File: config.mk
export PLATFORM = asap7
export DESIGN_NAME = axi_wr_sram
export DESIGN_NICKNAME = d
export VERILOG_FILES = /design/src/rtl/axi_pkg.sv /design/src/rtl/sync_fifo.sv /design/src/rtl/axi_wr_sram.sv
export SDC_FILE = /design/constraint.sdc
export NUM_CORES = 1
export LEC_CHECK = 0
export BUFFER_PORTS_ARGS = -buffer_cell BUFx2_ASAP7_75t_R
export CORE_MARGIN = 2
export CORE_UTILIZATION = 42
export CORNER = BC
export CTS_CLUSTER_SIZE = 40
export DETAILED_ROUTE_END_ITERATION = 10
export GPL_ROUTABILITY_DRIVEN = 0
export SETUP_SLACK_MARGIN = 50.0
export SKIP_LAST_GASP = 1
export SYNTH_ARGS = -nofsm -noshare
export SYNTH_HDL_FRONTEND = slang
export SYNTH_SLANG_ARGS = --single-unit
File: constraint.sdc
# times in ps, capacitances in fF
create_clock -name clk -period 410 [get_ports clk]
set_clock_uncertainty 10 [all_clocks]
set_input_delay 20.5 -clock clk [delete_from_list [all_inputs] [get_ports clk]]
set_output_delay 20.5 -clock clk [all_outputs]
set_load 2 [all_outputs]
File: src/rtl/axi_pkg.sv
// rtl/axi_pkg.sv - shared AXI burst/response codes and write FSM state encoding
package axi_pkg;

  localparam logic [1:0] BURST_FIXED = 2'b00;
  localparam logic [1:0] BURST_INCR  = 2'b01;
  localparam logic [1:0] BURST_WRAP  = 2'b10;

  localparam logic [1:0] RESP_OKAY   = 2'b00;
  localparam logic [1:0] RESP_SLVERR = 2'b10;

  typedef enum logic [1:0] {
    ST_IDLE = 2'd0,
    ST_DATA = 2'd1,
    ST_RESP = 2'd2
  } state_t;

endpackage

File: src/rtl/sync_fifo.sv
// rtl/sync_fifo.sv - show-ahead synchronous FIFO used as the AW command queue
module sync_fifo #(
  parameter int WIDTH = 8,
  parameter int DEPTH = 4
) (
  input  logic             clk,
  input  logic             rst,
  input  logic             push,
  input  logic             pop,
  input  logic [WIDTH-1:0] din,
  output logic [WIDTH-1:0] dout,
  output logic             full,
  output logic             empty
);

  localparam int PW = $clog2(DEPTH);

  logic [WIDTH-1:0] mem [DEPTH];
  logic [PW-1:0]    wr_ptr;
  logic [PW-1:0]    rd_ptr;
  logic [PW:0]      count;
  logic             do_push;
  logic             do_pop;

  assign do_push = push && !full;
  assign do_pop  = pop && !empty;
  assign full    = (count == (PW+1)'(DEPTH));
  assign empty   = (count == '0);
  assign dout    = mem[rd_ptr];

  // Storage array: written on accepted pushes only, never reset
  always_ff @(posedge clk) begin
    if (do_push) mem[wr_ptr] <= din;
  end

  // Pointers and occupancy; simultaneous push and pop keep the count unchanged
  always_ff @(posedge clk) begin
    if (rst) begin
      wr_ptr <= '0;
      rd_ptr <= '0;
      count  <= '0;
    end else begin
      if (do_push) wr_ptr <= wr_ptr + 1'b1;
      if (do_pop)  rd_ptr <= rd_ptr + 1'b1;
      case ({do_push, do_pop})
        2'b10:   count <= count + 1'b1;
        2'b01:   count <= count - 1'b1;
        default: count <= count;
      endcase
    end
  end

endmodule

File: src/rtl/axi_wr_sram.sv
// rtl/axi_wr_sram.sv - AXI write slave converting bursts into registered SRAM word writes
module axi_wr_sram
  import axi_pkg::*;
#(
  parameter int ID_WIDTH   = 4,
  parameter int ADDR_WIDTH = 10,
  parameter int DATA_WIDTH = 64,
  parameter int STRB_WIDTH = DATA_WIDTH/8,
  parameter int AW_DEPTH   = 4
) (
  input  logic                  clk,
  input  logic                  rst,
  input  logic [ID_WIDTH-1:0]   AWID,
  input  logic [ADDR_WIDTH-1:0] AWADDR,
  input  logic [7:0]            AWLEN,
  input  logic [2:0]            AWSIZE,
  input  logic [1:0]            AWBURST,
  input  logic [3:0]            AWREGION,
  input  logic                  AWVALID,
  output logic                  AWREADY,
  input  logic [DATA_WIDTH-1:0] WDATA,
  input  logic [STRB_WIDTH-1:0] WSTRB,
  input  logic                  WLAST,
  input  logic                  WVALID,
  output logic                  WREADY,
  output logic [ID_WIDTH-1:0]   BID,
  output logic [1:0]            BRESP,
  output logic                  BVALID,
  input  logic                  BREADY,
  output logic                  mem_we,
  output logic [ADDR_WIDTH-4:0] mem_addr,
  output logic [DATA_WIDTH-1:0] mem_wdata,
  output logic [STRB_WIDTH-1:0] mem_be
);

  localparam int QW       = ID_WIDTH + ADDR_WIDTH + 8 + 3 + 2;
  localparam int MAX_SIZE = $clog2(STRB_WIDTH);

  state_t                state;
  logic [QW-1:0]         q_din;
  logic [QW-1:0]         q_dout;
  logic                  q_full;
  logic                  q_empty;
  logic                  push;
  logic                  pop;

  logic [ID_WIDTH-1:0]   h_id;
  logic [ADDR_WIDTH-1:0] h_addr;
  logic [7:0]            h_len;
  logic [2:0]            h_size;
  logic [1:0]            h_burst;
  logic                  h_err;

  logic [ID_WIDTH-1:0]   b_id;
  logic [ADDR_WIDTH-1:0] b_addr;
  logic [7:0]            b_len;
  logic [2:0]            b_size;
  logic [1:0]            b_burst;
  logic                  b_err;
  logic [7:0]            beat_cnt;
  logic                  last_beat;

  logic [ADDR_WIDTH-1:0] step;
  logic [ADDR_WIDTH-1:0] wrap_mask;
  logic [ADDR_WIDTH-1:0] next_addr;

  logic                  unused_region;
  assign unused_region = ^AWREGION;

  assign q_din   = {AWID, AWADDR, AWLEN, AWSIZE, AWBURST};
  assign AWREADY = !q_full;
  assign push    = AWVALID && !q_full;
  assign pop     = (state == ST_IDLE) && !q_empty;

  sync_fifo #(
    .WIDTH (QW),
    .DEPTH (AW_DEPTH)
  ) u_aw_queue (
    .clk   (clk),
    .rst   (rst),
    .push  (push),
    .pop   (pop),
    .din   (q_din),
    .dout  (q_dout),
    .full  (q_full),
    .empty (q_empty)
  );

  assign {h_id, h_addr, h_len, h_size, h_burst} = q_dout;

  // Classify the queue head: reserved burst, oversize beat or illegal wrap length
  always_comb begin
    h_err = 1'b0;
    if (h_burst == 2'b11) h_err = 1'b1;
    if (h_size > 3'(MAX_SIZE)) h_err = 1'b1;
    if (h_burst == BURST_WRAP &&
        !(h_len == 8'd1 || h_len == 8'd3 || h_len == 8'd7 || h_len == 8'd15))
      h_err = 1'b1;
  end

  assign last_beat = (beat_cnt == b_len);

  // Next beat address; WRAP stays inside the (len+1)<<size aligned window
  always_comb begin
    step      = ADDR_WIDTH'(1) << b_size;
    wrap_mask = ((ADDR_WIDTH'(b_len) + ADDR_WIDTH'(1)) << b_size) - ADDR_WIDTH'(1);
    next_addr = b_addr;
    case (b_burst)
      BURST_FIXED: next_addr = b_addr;
      BURST_INCR:  next_addr = b_addr + step;
      BURST_WRAP:  next_addr = (b_addr & ~wrap_mask) | ((b_addr + step) & wrap_mask);
      default:     next_addr = b_addr;
    endcase
  end

  // Burst FSM with registered W/B handshake outputs and SRAM write port
  always_ff @(posedge clk) begin
    if (rst) begin
      state     <= ST_IDLE;
      WREADY    <= 1'b0;
      BVALID    <= 1'b0;
      BID       <= '0;
      BRESP     <= RESP_OKAY;
      mem_we    <= 1'b0;
      mem_addr  <= '0;
      mem_wdata <= '0;
      mem_be    <= '0;
      b_id      <= '0;
      b_addr    <= '0;
      b_len     <= '0;
      b_size    <= '0;
      b_burst   <= '0;
      b_err     <= 1'b0;
      beat_cnt  <= '0;
    end else begin
      mem_we <= 1'b0;
      case (state)
        ST_IDLE: begin
          if (!q_empty) begin
            b_id     <= h_id;
            b_addr   <= h_addr;
            b_len    <= h_len;
            b_size   <= h_size;
            b_burst  <= h_burst;
            b_err    <= h_err;
            beat_cnt <= '0;
            WREADY   <= 1'b1;
            state    <= ST_DATA;
          end
        end
        ST_DATA: begin
          if (WVALID && WREADY) begin
            mem_we    <= !b_err;
            mem_addr  <= b_addr[ADDR_WIDTH-1:3];
            mem_wdata <= WDATA;
            mem_be    <= WSTRB;
            if (WLAST || last_beat) begin
              // Early WLAST, missing WLAST or an error burst all report SLVERR
              WREADY <= 1'b0;
              BVALID <= 1'b1;
              BID    <= b_id;
              BRESP  <= (b_err || !last_beat || !WLAST) ? RESP_SLVERR : RESP_OKAY;
              state  <= ST_RESP;
            end else begin
              beat_cnt <= beat_cnt + 8'd1;
              b_addr   <= next_addr;
            end
          end
        end
        ST_RESP: begin
          if (BREADY) begin
            BVALID <= 1'b0;
            state  <= ST_IDLE;
          end
        end
        default: state <= ST_IDLE;
      endcase
    end
  end

endmodule

==> impl_results.rst, run 1 <==
.. list-table::
   :header-rows: 1

   * - Metric
     - Value
   * - M3 layer usage reported by global route
     - 0.159
   * - Pin count of the biggest net entering global routing
     - between 70 and 80
   * - Global Route M2 Usage
     - 0.198
   * - Setup repair after global routing missed its margin
     - no
   * - Worst path cell trace
     - INVx1 -> OR3x1 -> OR3x1 -> AO21x1 -> OA21x2 -> OA21x2 -> OA21x2 -> FAx1 -> AND2x2 -> XNOR2x2 -> AO21x1 -> OA31x2 -> OA211x2
   * - Crit Reg-Reg Startpoint
     - b_size[2]$_SDFFE_PP0P_
   * - Setup TNS
     - 0 ps
   * - Row Count
     - between 70 and 80
   * - Path type of the worst setup path
     - reg -> reg
   * - Sequential cell area fraction in the yosys report
     - 0.409
   * - Drt first-iter violations
     - between 200 and 300
   * - Arrival @ worst endpoint
     - between 400 and 500 ps
   * - Initial Util
     - 0.427
   * - Crit start category
     - flop
   * - Fmax
     - a little under 3000 MHz
   * - Post-Syn Nets
     - between 1000 and 1500
   * - Clock period minus final worst setup slack
     - 342 ps
   * - Gr busiest metal
     - M2
   * - Number of global-route vias before repair
     - 12200
   * - Share of flip-flops with an asynchronous set or reset after synthesis
     - 0
   * - Top FF cell, synth
     - DFFHQNx1
   * - Delay of the slowest cell on the worst path
     - around 39 ps
   * - Outcome
     - finished, final reports clean
   * - Final non-filler cell area
     - 220 µm²
   * - Critical-path maximum fanout
     - 9
   * - Lkg Pwr
     - between 0.1 and 0.15 µW
   * - Filler instances
     - ~2100
   * - GR M4 Demand/Resource
     - 0.0240
   * - Number of vias per cell after detailed routing
     - roughly 6.7
   * - Buffer type at the clock tree root
     - BUFx4
   * - Measured slew at the worst slew-check pin
     - between 200 and 250 ps
   * - Part of the cycle the worst path needs
     - 0.834
   * - Slew Limit Fails
     - 0
   * - Average wire per standard cell
     - about 2.1 µm
   * - Area of the multi-input gates
     - 86.8 µm²
   * - Layout overhead on the synthesized area
     - 27.8%
   * - Die span in y
     - 24.3 µm
   * - Global route total overflow
     - 0
   * - ANT nets after route
     - 0
   * - Number of cells on the worst hold path
     - 4
   * - Endpoint kind of the worst setup timing path
     - flop
   * - Setup slack of the most critical reg-to-reg path
     - approximately 68 ps
   * - Count of yosys warnings during synthesis
     - 1
   * - Area inside the core boundary
     - between 400 and 500 µm²
   * - Final Core Density
     - 0.546
   * - Worst IR drop on VDD
     - between 0.006 and 0.007 V
   * - Net count, final
     - around 2000
   * - Final wirelength
     - between 4000 and 5000 µm
   * - Clock transition at the registers of the reported paths
     - about 12 ps
   * - Clock Sinks
     - roughly 240
   * - Number of instances in the synthesized netlist
     - 1357
   * - I/O pins
     - 198
   * - Post-synth cell types
     - 38
   * - Global-route wire length before repair
     - around 6400 µm
   * - Resized Gates After CTS
     - 0
   * - Register Area
     - 70.6 µm²
   * - End of the worst hold path
     - mem_we$_SDFF_PP0_
   * - Inserted Diodes
     - 0
   * - Power after layout
     - around 4400 µW
   * - Overall via count from detail_route
     - 13700
   * - Count of buffers inserted at the top-level ports
     - ~190
   * - Relative slew slack
     - 0.340
   * - Worst Path Required
     - ~470 ps
   * - # hold bufs at CTS
     - 333
   * - Min-delay worst type
     - in -> reg
   * - Final setup fails
     - 0
   * - Share of final-layout standard cells stronger than drive strength 1
     - 0.527
   * - Number of flip-flops and latches in the synthesized netlist
     - ~240
   * - Worst reg2reg path depth
     - 13
   * - Cell Area, Placed
     - approximately 190 µm²
   * - Post-synthesis average cell area
     - approximately 0.13 µm²
   * - Slowest stage cell, crit path
     - DFFHQNx1
   * - Total power per unit cell area
     - ~20000 nW/µm²
   * - Remaining design rule violation count
     - 0
   * - TritonCTS clock tree
     - done
   * - Buffer depth of the longest clock path
     - 3
   * - Number of placed instances with taps included
     - between 1500 and 2000
   * - Die area
     - 589 µm²
   * - Drt pass-1 iters
     - 4
   * - Worst hold start
     - WVALID
   * - # Max-Cap Violations
     - 0
   * - Worst R2R End
     - b_addr[9]$_SDFFE_PP0P_
   * - Number of CTS-inserted buffers
     - 29
   * - Number of buffers inserted to repair setup after CTS
     - 0
   * - Die span in x
     - 24.3 µm
   * - Placed wire-length estimate after detailed placement
     - 2730 µm
   * - Cell mode on critical path
     - OA21x2
   * - GRT Resource Usage Total
     - 0.0823
   * - CTS H-tree lvls
     - 1
   * - Count of non-filler cells in the finished layout
     - between 2000 and 2500
   * - Mapped cell area
     - 172 µm²
   * - Final Hold Violating Endpoints
     - 0
   * - Skew-Pair Late Insertion Delay
     - around 77 ps
cell families (layout without fill, tap and decap cells):
family / Yosys count / count (layout) / synth area share
buffers and inverters: 269 / 822 / 0.0873
flip-flops: 242 / 242 / 0.409
AO/OA/AOI/OAI: 402 / 402 / 0.256
AND/OR/NAND/NOR: 405 / 405 / 0.211
adder cells (fa/ha/maj): 3 / 3 / 0.00355
XOR/XNOR: 35 / 35 / 0.0326
other: 1 / 1 / 0.000254
layer usage:
layer / share of wire / wire length [µm]
M4: 0.086 / 365
M3: 0.46 / 1950
M2: 0.42 / 1770
M7: 0 / 0
M5: 0.034 / 144
M6: 0 / 0
state kept, by name (all words and copies together), names as in the netlist, 2 cells and up, named ones only:
| signal | count |
|---|---|
| mem_wdata | 64 |
| u_aw_queue.count | 3 |
| state | 2 |
| b_burst | 2 |
| mem_be | 8 |
| beat_cnt | 8 |
| b_len | 8 |
| u_aw_queue.rd_ptr | 2 |
| BID | 4 |
| u_aw_queue.wr_ptr | 2 |
| u_aw_queue.mem | 108 |
| b_id | 4 |
| b_size | 3 |
| mem_addr | 7 |
| b_addr | 10 |
metrics by stage:
stage,worst slack [ps],hold WS (ps)
floorplan,63.1,14.1
global placement,69.7,30.0
detailed placement,68.9,30.2
CTS,69.8,-32.3
global route,59.7,0.0785
finish,67.9,2.52
power breakdown:
group / total (µW) / switching, µW / internal (µW)
combinational: 2030 / 951 / 1080
sequential: 1640 / 232 / 1410
clock: 682 / 311 / 371
worst max path at each step:
stage	cells past startpoint	slack, ps	from	endpoint
6_report	13	68	b_size[2]$_SDFFE_PP0P_	b_addr[9]$_SDFFE_PP0P_
5_1_grt	13	60	b_size[2]$_SDFFE_PP0P_	b_addr[9]$_SDFFE_PP0P_
4_1_cts	8	70	b_len[0]$_SDFFE_PP0P_	b_addr[7]$_SDFFE_PP0P_
3_5_place_dp	13	69	b_size[2]$_SDFFE_PP0P_	b_addr[9]$_SDFFE_PP0P_
3_3_place_gp	13	70	b_size[2]$_SDFFE_PP0P_	b_addr[9]$_SDFFE_PP0P_
2_1_floorplan	14	63	b_size[0]$_SDFFE_PP0P_	b_addr[9]$_SDFFE_PP0P_
placed cells by master, fill, tap and decap left out, types with 2 or more instances in the layout:
cell type,synthesis,final
XNOR2x2,30,30
DFFHQNx1,242,241
OA211x2,158,158
XOR2x2,5,5
BUFx3,3,23
AOI211x1,10,10
AO31x2,2,2
AND3x1,26,25
INVx1,165,164
OR3x1,37,37
OA33x2,2,2
FAx1,3,3
NOR3x1,2,2
BUFx6f,3,2
AO221x1,2,2
OA31x2,4,4
NAND3x1,4,4
AND2x2,29,29
OR4x1,6,6
AO211x2,3,3
BUFx4f,0,3
BUFx4,0,3
AOI221x1,2,2
OR2x2,87,87
AND4x1,7,7
BUFx8,0,26
NAND2x1,76,76
OR5x1,4,4
AOI21x1,17,17
OA21x2,24,24
NOR2x1,125,125
AO21x1,153,153
BUFx2,98,598
AO32x1,6,6
OAI21x1,16,16
worst max-delay path, delay by kind of cell (launching register included):
kind	cells	cell delay, ps
AOI/OAI and AO/OA	7	131
and+or+nand+nor	3	77
DFF	1	39
buffers and inverters	1	27
adders and majority gates	1	25
xor gates and xnor gates	1	24
cell usage after synthesis, types with 10 or more instances:
library cell	n	area share
DFFHQNx1	242	0.41
INVx1	165	0.042
OA211x2	158	0.11
AO21x1	153	0.078
NOR2x1	125	0.063
BUFx2	98	0.041
OR2x2	87	0.044
NAND2x1	76	0.039
OR3x1	37	0.019
XNOR2x2	30	0.028
AND2x2	29	0.015
AND3x1	26	0.013
OA21x2	24	0.014
AOI21x1	17	0.012
OAI21x1	16	0.011
AOI211x1	10	0.010
final cells by class:
cell class | count | share of cell area
clock buffer | 43 | 0.0280
timing repair buffer | 613 | 0.205
multi-input combinational | 845 | 0.394
tie | 1 | 0.000199
clock inverter | 1 | 0.000331
sequential | 242 | 0.320
tap | 148 | 0.0196
inverter | 165 | 0.0328
Note: power is estimated with default switching activity, not from simulation.
==> run 2, diff against run 1 <==
ABC_AREA = 1   (was unset)
clock period = 326 ps   (was 410 ps; I/O delays follow)
==> impl_results.rst, run 2 <==
.. list-table::
   :header-rows: 1

   * - Metric
     - Value
   * - Outcome
     - finished, final reports clean
   * - ANT nets after route
     - 0 (unchanged)
   * - Placed wire-length estimate after detailed placement
     - 2950 µm (+8.2%)
   * - Share of final-layout standard cells stronger than drive strength 1
     - 0.569 (+0.0426)
   * - Drt first-iter violations
     - 334 (+20%)
   * - Global route total overflow
     - 0 (unchanged)
   * - CTS H-tree lvls
     - 1 (unchanged)
   * - Compound-cell area share of the yosys netlist
     - 0.312 (+0.0562)
   * - Final Core Density
     - 0.593 (+0.0470)
   * - Fraction of power consumed by the clock network
     - 0.164 (+0.007)
   * - Min-delay worst type
     - in -> reg
   * - Crit start category
     - flop
   * - Final non-filler cell area
     - 245 µm² (+11%)
   * - Pin count of the biggest net entering global routing
     - 82 (+3.8%)
   * - Overall via count from detail_route
     - 15600 (+14%)
   * - Global Route M2 Usage
     - 0.202 (+0.00383)
   * - Row Count
     - 75 (+1.4%)
   * - Layout overhead on the synthesized area
     - 39.0%
   * - Top cells by area, synth
     - DFFHQNx1 40%, OA21x2 16%, AO21x1 7.0%, NAND2x1 6.9%, INVx1 5.5%
   * - Drt pass-1 iters
     - 4 (unchanged)
   * - Setup repair after global routing missed its margin
     - yes
   * - Main combinational cell family by area after synthesis
     - compound AO/OA/AOI/OAI gates
   * - Top FF cell, synth
     - DFFHQNx1
   * - Critical-path maximum fanout
     - 3 (-6)
   * - Remaining design rule violation count
     - 0 (unchanged)
   * - Sequential cell area fraction in the yosys report
     - 0.400 (-0.00910)
   * - TritonCTS clock tree
     - done
   * - Worst Hold Slack
     - 4.99 ps (+2.47 ps)
   * - GR M4 Demand/Resource
     - 0.0236 (-0.000379)
   * - Final Hold Violating Endpoints
     - 0 (unchanged)
   * - Top Registers
     - u_aw_queue.mem x108, mem_wdata x64, b_addr x10
   * - Relative slew slack
     - 0.603 (+0.262)
   * - Number of placed instances with taps included
     - 1723 (+6.5%)
   * - Xor/xnor cell area share of the yosys netlist
     - 0.0210 (-0.0116)
   * - Post-synthesis average cell area
     - 0.123 µm² (-3.2%)
   * - Die span in y
     - 24.5 µm (+0.94%)
   * - Net count, final
     - 2335 (+16%)
   * - Arithmetic-cell share of the synthesized area counting full adders, half adders and majority gates
     - 0.00347 (-0.0000790)
   * - Final wirelength
     - 4970 µm (+18%)
   * - Die area
     - 600 µm² (+1.9%)
   * - Most frequent standard cell in the layout excluding fill and tap cells
     - BUFx2
   * - Most frequent cell after synthesis
     - OA21x2
   * - GRT Resource Usage Total
     - 0.0868 (+0.00456)
   * - Basic-gate share of the synthesized area counting and, or, nand and nor cells
     - 0.167 (-0.0439)
   * - Measured slew at the worst slew-check pin
     - 127 ps (-83.9 ps)
   * - Global-route wire length before repair
     - 6820 µm (+6.7%)
   * - Endpoint kind of the worst setup timing path
     - flop
   * - Switching part of the total
     - 0.356 (+0.0131)
   * - Arrival @ worst endpoint
     - 352 ps (-50 ps)
   * - Mapped cell area
     - 176 µm² (+2.3%)
   * - Count of yosys warnings during synthesis
     - 1 (unchanged)
   * - Cell Area, Placed
     - 192 µm² (+3.5%)
   * - Average wire per standard cell
     - 2.08 µm (+1.3%)
   * - Part of the cycle the worst path needs
     - 0.904 (+0.0693)
   * - M3 layer usage reported by global route
     - 0.176 (+0.0174)
   * - Number of global-route vias before repair
     - 13100 (+7.6%)
   * - Post-synth top cells
     - 278 x OA21x2, 242 x DFFHQNx1, 223 x INVx1
   * - Final setup fails
     - 0 (unchanged)
   * - Cell internal power dissipation
     - 3820 µW (+33%)
   * - Filler instances
     - 1955 (-5.2%)
   * - Number of flip-flops and latches in the synthesized netlist
     - 242 (unchanged)
   * - Clock period minus final worst setup slack
     - 295 ps (-47.5 ps)
   * - Clock Sinks
     - 242 (unchanged)
   * - Post-synth cell types
     - 38 (unchanged)
   * - Inserted Diodes
     - 0 (unchanged)
   * - Max reg flops
     - 108 (unchanged)
   * - I/O pins
     - 198 (unchanged)
   * - Proportion of power drawn by combinational gates
     - 0.495 (+0.028)
   * - Clock transition at the registers of the reported paths
     - 13 ps (about the same)
   * - Most frequent cells in the layout
     - 797 x BUFx2, 278 x OA21x2, 237 x DFFHQNx1, 217 x INVx1, 140 x AO21x1
   * - Setup TNS
     - 0 ps (unchanged)
   * - Slew Limit Fails
     - 0 (unchanged)
   * - Count of non-filler cells in the finished layout
     - 2388 (+16%)
   * - Cell type with the largest total area after synthesis
     - DFFHQNx1
   * - Path type of the worst setup path
     - reg -> reg
   * - Count of buffers inserted at the top-level ports
     - 192 (unchanged)
   * - Setup slack of the most critical reg-to-reg path
     - 31 ps (-36 ps)
   * - Post-Syn Nets
     - 1546 (+5.2%)
   * - Area inside the core boundary
     - 413 µm² (+2.4%)
   * - Switching power summed over all nets
     - 2110 µW (+41%)
   * - Initial Util
     - 0.427 (-0.000670)
   * - Buffer type at the clock tree root
     - BUFx4
   * - Number of vias per cell after detailed routing
     - 6.54 (-1.6%)
   * - Total power per unit cell area
     - 24200 nW/µm² (+22%)
   * - Portion of synthesized cell area occupied by the leading cell type
     - 0.400 (-0.00910)
   * - Number of instances in the synthesized netlist
     - 1434 (+5.7%)
   * - Buffer depth of the longest clock path
     - 3 (unchanged)
   * - Number of CTS-inserted buffers
     - 30 (+3.4%)
   * - Fmax
     - 3390 MHz (+16%)
   * - Largest reg by FF count
     - u_aw_queue.mem
   * - Skew-Pair Late Insertion Delay
     - 77 ps (about the same)
   * - Worst Path Required
     - 383 ps (-86 ps)
   * - Lkg Pwr
     - 0.161 µW (+10%)
   * - Gr busiest metal
     - M2
   * - # Max-Cap Violations
     - 0 (unchanged)
   * - Worst IR drop on VDD
     - 0.00650 V (-4.3%)
   * - Share of flip-flops with an asynchronous set or reset after synthesis
     - 0 (unchanged)
   * - Die span in x
     - 24.5 µm (+0.94%)
   * - Sequential power share
     - 0.341 (-0.035)
[run 2: metal layers]
layer	routed length (µm)	vias up
M1	-	6205
M2	1870	8376
M3	2450	868
M4	442	174
M5	213	0
M6	0	0
M7	0	-
[run 2: critical path, stage by stage (launching register included)]
cell,delay (ps)
DFFHQNx2,47
INVx3,11
NOR2x2,10
AO21x1,19
AND2x2,15
AO21x2,18
OAI21x1,10
NAND2x1,9
AO21x1,17
NAND2x1,13
FAx1,19
NAND2x1,19
AND2x2,18
OA21x2,15
AO21x1,13
OAI21x1,9
AOI21x1,12
[run 2: kinds of logic (layout without fill, tap and decap cells)]
group           Yosys count  in the layout
fa+ha+maj                 3              3
compound gates          539            539
simple gates            311            311
xor+xnor                 23             23
buf+inv                 315           1119
flops                   242            242
other cells               1              1
[run 2: final timing paths]
check / cells after the start / endpoint / start
max: 16 / b_addr[8]$_SDFFE_PP0P_ / b_size[0]$_SDFFE_PP0P_
max reg2reg: 16 / b_addr[8]$_SDFFE_PP0P_ / b_size[0]$_SDFFE_PP0P_
min: 7 / mem_wdata[53]$_SDFFE_PP0P_ / WDATA[53]
min reg2reg: 1 / b_addr[8]$_SDFFE_PP0P_ / b_addr[8]$_SDFFE_PP0P_
[run 2: cell type report]
type | count | area [µm²] | share of cell area
tap | 150 | 4.37 | 0.0178
timing repair buffer | 843 | 63.0 | 0.257
multi-input combinational | 876 | 89.6 | 0.365
inverter | 229 | 10.2 | 0.0418
clock inverter | 1 | 0.0729 | 0.000297
clock buffer | 46 | 7.22 | 0.0294
sequential | 242 | 70.6 | 0.288
tie | 1 | 0.0437 | 0.000178
[run 2: timing repair]
item	CTS	global route
setup buffers	21	2
setup endpoints to repair	9	6
hold buffers	361	234
endpoints found under the hold margin	202	108
pin swaps	27	9
resized for setup	17	3
[run 2: power by group through the flow]
stage	Sequential, µW	Clock (µW)	Combinational (µW)
2_1_floorplan	2030	0	2300
3_3_place_gp	2050	0	2590
3_5_place_dp	2050	0	2600
4_1_cts	2020	975	2850
5_1_grt	2040	1020	3070
6_report	2020	971	2940
[run 2: through the flow]
stage | worst slack, ps | power, µW
5_1_grt | 23.3 | 6120
2_1_floorplan | 20.9 | 4330
3_5_place_dp | 15.3 | 4660
4_1_cts | 34.9 | 5850
6_report | 31.4 | 5930
3_3_place_gp | 17.4 | 4650
==> run 3, diff against run 2 <==
RECOVER_POWER = 50   (was unset)
==> impl_results.rst, run 3 (synthesis results as in run 2) <==
.. list-table::
   :header-rows: 1

   * - Metric
     - Value
   * - Outcome
     - finished, final reports clean
   * - Overall via count from detail_route
     - 15600 (-0.083%)
   * - Final Hold Violating Endpoints
     - 0 (unchanged)
   * - Count of buffers inserted at the top-level ports
     - 192 (unchanged)
   * - Measured slew at the worst slew-check pin
     - 241 ps (+114 ps)
   * - Inserted Diodes
     - 0 (unchanged)
   * - Crit start category
     - flop
   * - Cell class contributing the biggest share of worst-path delay
     - buffers and inverters
   * - Worst IR drop on VDD
     - 0.00651 V (+0.12%)
   * - Placed wire-length estimate after detailed placement
     - 2950 µm (unchanged)
   * - Setup slack of the most critical reg-to-reg path
     - 31 ps (about the same)
   * - I/O pins
     - 198 (unchanged)
   * - Delay of the slowest cell on the worst path
     - 84 ps (+37 ps)
   * - CTS H-tree lvls
     - 1 (unchanged)
   * - Share of final-layout standard cells stronger than drive strength 1
     - 0.568 (-0.000894)
   * - Worst R2R End
     - mem_wdata[41]$_SDFFE_PP0P_
   * - Number of cells on the worst hold path
     - 7 (unchanged)
   * - Final wirelength
     - 4970 µm (about the same)
   * - Worst Path Required
     - 386 ps (+3 ps)
   * - Number of vias per cell after detailed routing
     - 6.54 (about the same)
   * - Average wire per standard cell
     - 2.08 µm (about the same)
   * - Worst Path Buf+Inv
     - 3 (+2)
   * - GR M4 Demand/Resource
     - 0.0236 (unchanged)
   * - TritonCTS clock tree
     - done
   * - Number of CTS-inserted buffers
     - 30 (unchanged)
   * - Crit Reg-Reg Startpoint
     - WREADY$_SDFFE_PP0P_
   * - Buffer depth of the longest clock path
     - 3 (unchanged)
   * - Power after layout
     - 5930 µW (about the same)
   * - Layout overhead on the synthesized area
     - 38.9% (about the same)
   * - Relative slew slack
     - 0.246 (-0.356)
   * - GRT Resource Usage Total
     - 0.0868 (unchanged)
   * - Largest reg by FF count
     - u_aw_queue.mem
   * - Fmax
     - 3390 MHz (about the same)
   * - Worst reg2reg path depth
     - 7 (-9)
   * - Drt pass-1 iters
     - 4 (unchanged)
   * - Arrival @ worst endpoint
     - 355 ps (+3 ps)
   * - Initial Util
     - 0.427 (unchanged)
   * - Worst path cell trace
     - INVx1 -> AND2x2 -> AND2x2 -> BUFx2 -> OA21x2 -> OA21x2 -> BUFx2
   * - Min-delay worst type
     - in -> reg
   * - Path type of the worst setup path
     - reg -> reg
   * - Max reg flops
     - 108 (unchanged)
   * - Endpoint kind of the worst setup timing path
     - flop
   * - Die span in y
     - 24.5 µm (unchanged)
   * - Row Count
     - 75 (unchanged)
   * - Part of the cycle the worst path needs
     - 0.904 (about the same)
   * - Setup TNS
     - 0 ps (unchanged)
   * - M3 layer usage reported by global route
     - 0.176 (unchanged)
   * - Critical path depth in cells
     - 7 (-9)
   * - Most frequent standard cell in the layout excluding fill and tap cells
     - BUFx2
   * - Clock period minus final worst setup slack
     - 295 ps (+0.143 ps)
   * - # Max-Cap Violations
     - 0 (unchanged)
   * - ANT nets after route
     - 0 (unchanged)
   * - Drt first-iter violations
     - 313 (-6.3%)
   * - Worst hold start
     - WDATA[53]
   * - Skew-Pair Late Insertion Delay
     - 77 ps (about the same)
   * - Gr busiest metal
     - M2
   * - Number of global-route vias before repair
     - 13100 (unchanged)
   * - Top Registers
     - u_aw_queue.mem x108, mem_wdata x64, b_addr x10
   * - Area inside the core boundary
     - 413 µm² (unchanged)
   * - Net count, final
     - 2335 (unchanged)
   * - Slowest stage cell, crit path
     - BUFx2
   * - Most frequent cells in the layout
     - 800 x BUFx2, 278 x OA21x2, 237 x DFFHQNx1, 217 x INVx1, 140 x AO21x1
   * - Global route total overflow
     - 0 (unchanged)
   * - Critical-path maximum fanout
     - 81 (+78)
   * - Filler instances
     - 1955 (unchanged)
   * - Die span in x
     - 24.5 µm (unchanged)
   * - Remaining design rule violation count
     - 0 (unchanged)
   * - Die area
     - 600 µm² (unchanged)
   * - Global-route wire length before repair
     - 6820 µm (unchanged)
   * - Clock transition at the registers of the reported paths
     - 13 ps (about the same)
   * - Pin count of the biggest net entering global routing
     - 82 (unchanged)
   * - Final setup fails
     - 0 (unchanged)
   * - Slew Limit Fails
     - 0 (unchanged)
   * - End of the worst hold path
     - mem_wdata[53]$_SDFFE_PP0P_
   * - Lkg Pwr
     - 0.161 µW (-0.21%)
   * - Total power per unit cell area
     - 24200 nW/µm² (about the same)
   * - Setup repair after global routing missed its margin
     - yes
   * - Clock Sinks
     - 242 (unchanged)
   * - Buffer type at the clock tree root
     - BUFx4
   * - Global Route M2 Usage
     - 0.202 (unchanged)
[run 3: worst max path at each step]
stage                                 startpoint                          to  slack, ps
final                        WREADY$_SDFFE_PP0P_  mem_wdata[41]$_SDFFE_PP0P_         31
after global placement    b_size[1]$_SDFFE_PP0P_      b_addr[8]$_SDFFE_PP0P_         17
after detailed placement  b_size[1]$_SDFFE_PP0P_      b_addr[8]$_SDFFE_PP0P_         15
after floorplan           b_size[0]$_SDFFE_PP0P_      b_addr[8]$_SDFFE_PP0P_         21
after global routing      b_size[0]$_SDFFE_PP0P_      b_addr[8]$_SDFFE_PP0P_         23
after CTS                 b_size[0]$_SDFFE_PP0P_      b_addr[8]$_SDFFE_PP0P_         35
[run 3: timing repair]
item / 4_1_cts / 5_1_grt
pin swaps: 27 / 9
cloned: 0 / 0
endpoints found under the setup margin: 9 / 6
resized for setup: 17 / 3
setup buffers: 21 / 2
hold endpoints to repair: 202 / 108
hold buffers: 361 / 234
[run 3: layout make-up]
class                           instances  area, µm²  share of cell area
Multi-Input combinational cell        876       89.4               0.365
Tap cell                              150       4.37              0.0179
Tie cell                                1     0.0437            0.000179
Clock buffer                           46       7.22              0.0295
Timing Repair Buffer                  843       62.9               0.257
Sequential cell                       242       70.6               0.288
Clock inverter                          1     0.0729            0.000298
Inverter                              229       10.2              0.0419
[run 3: per-layer routing]
metal | wire length (µm) | share of wire
M7 | 0 | 0
M6 | 0 | 0
M5 | 213 | 0.043
M4 | 450 | 0.091
M3 | 2440 | 0.49
M2 | 1860 | 0.37
[run 3: report_power, final]
part	internal (µW)	switching, µW
Combinational	1470	1470
Clock	562	409
Sequential	1790	228
Total	3820	2110
[run 3: worst min-delay path: stages]
cell and delay, ps:
BUFx2 11, BUFx2 12, BUFx2 12, BUFx2 12, BUFx2 12, OA21x2 16
BUFx2 13
[run 3: stage by stage]
stage	util	area (µm²)	hold WS (ps)	cells	setup slack, ps
2_1_floorplan	-	177	11.9	1434	20.9
3_3_place_gp	0.464	192	23.5	1723	17.4
3_5_place_dp	0.464	192	23.5	1723	15.3
4_1_cts	0.551	228	-35.5	2152	34.9
5_1_grt	0.593	245	-0.135	2388	23.3
6_report	0.593	245	4.58	2388	31.2
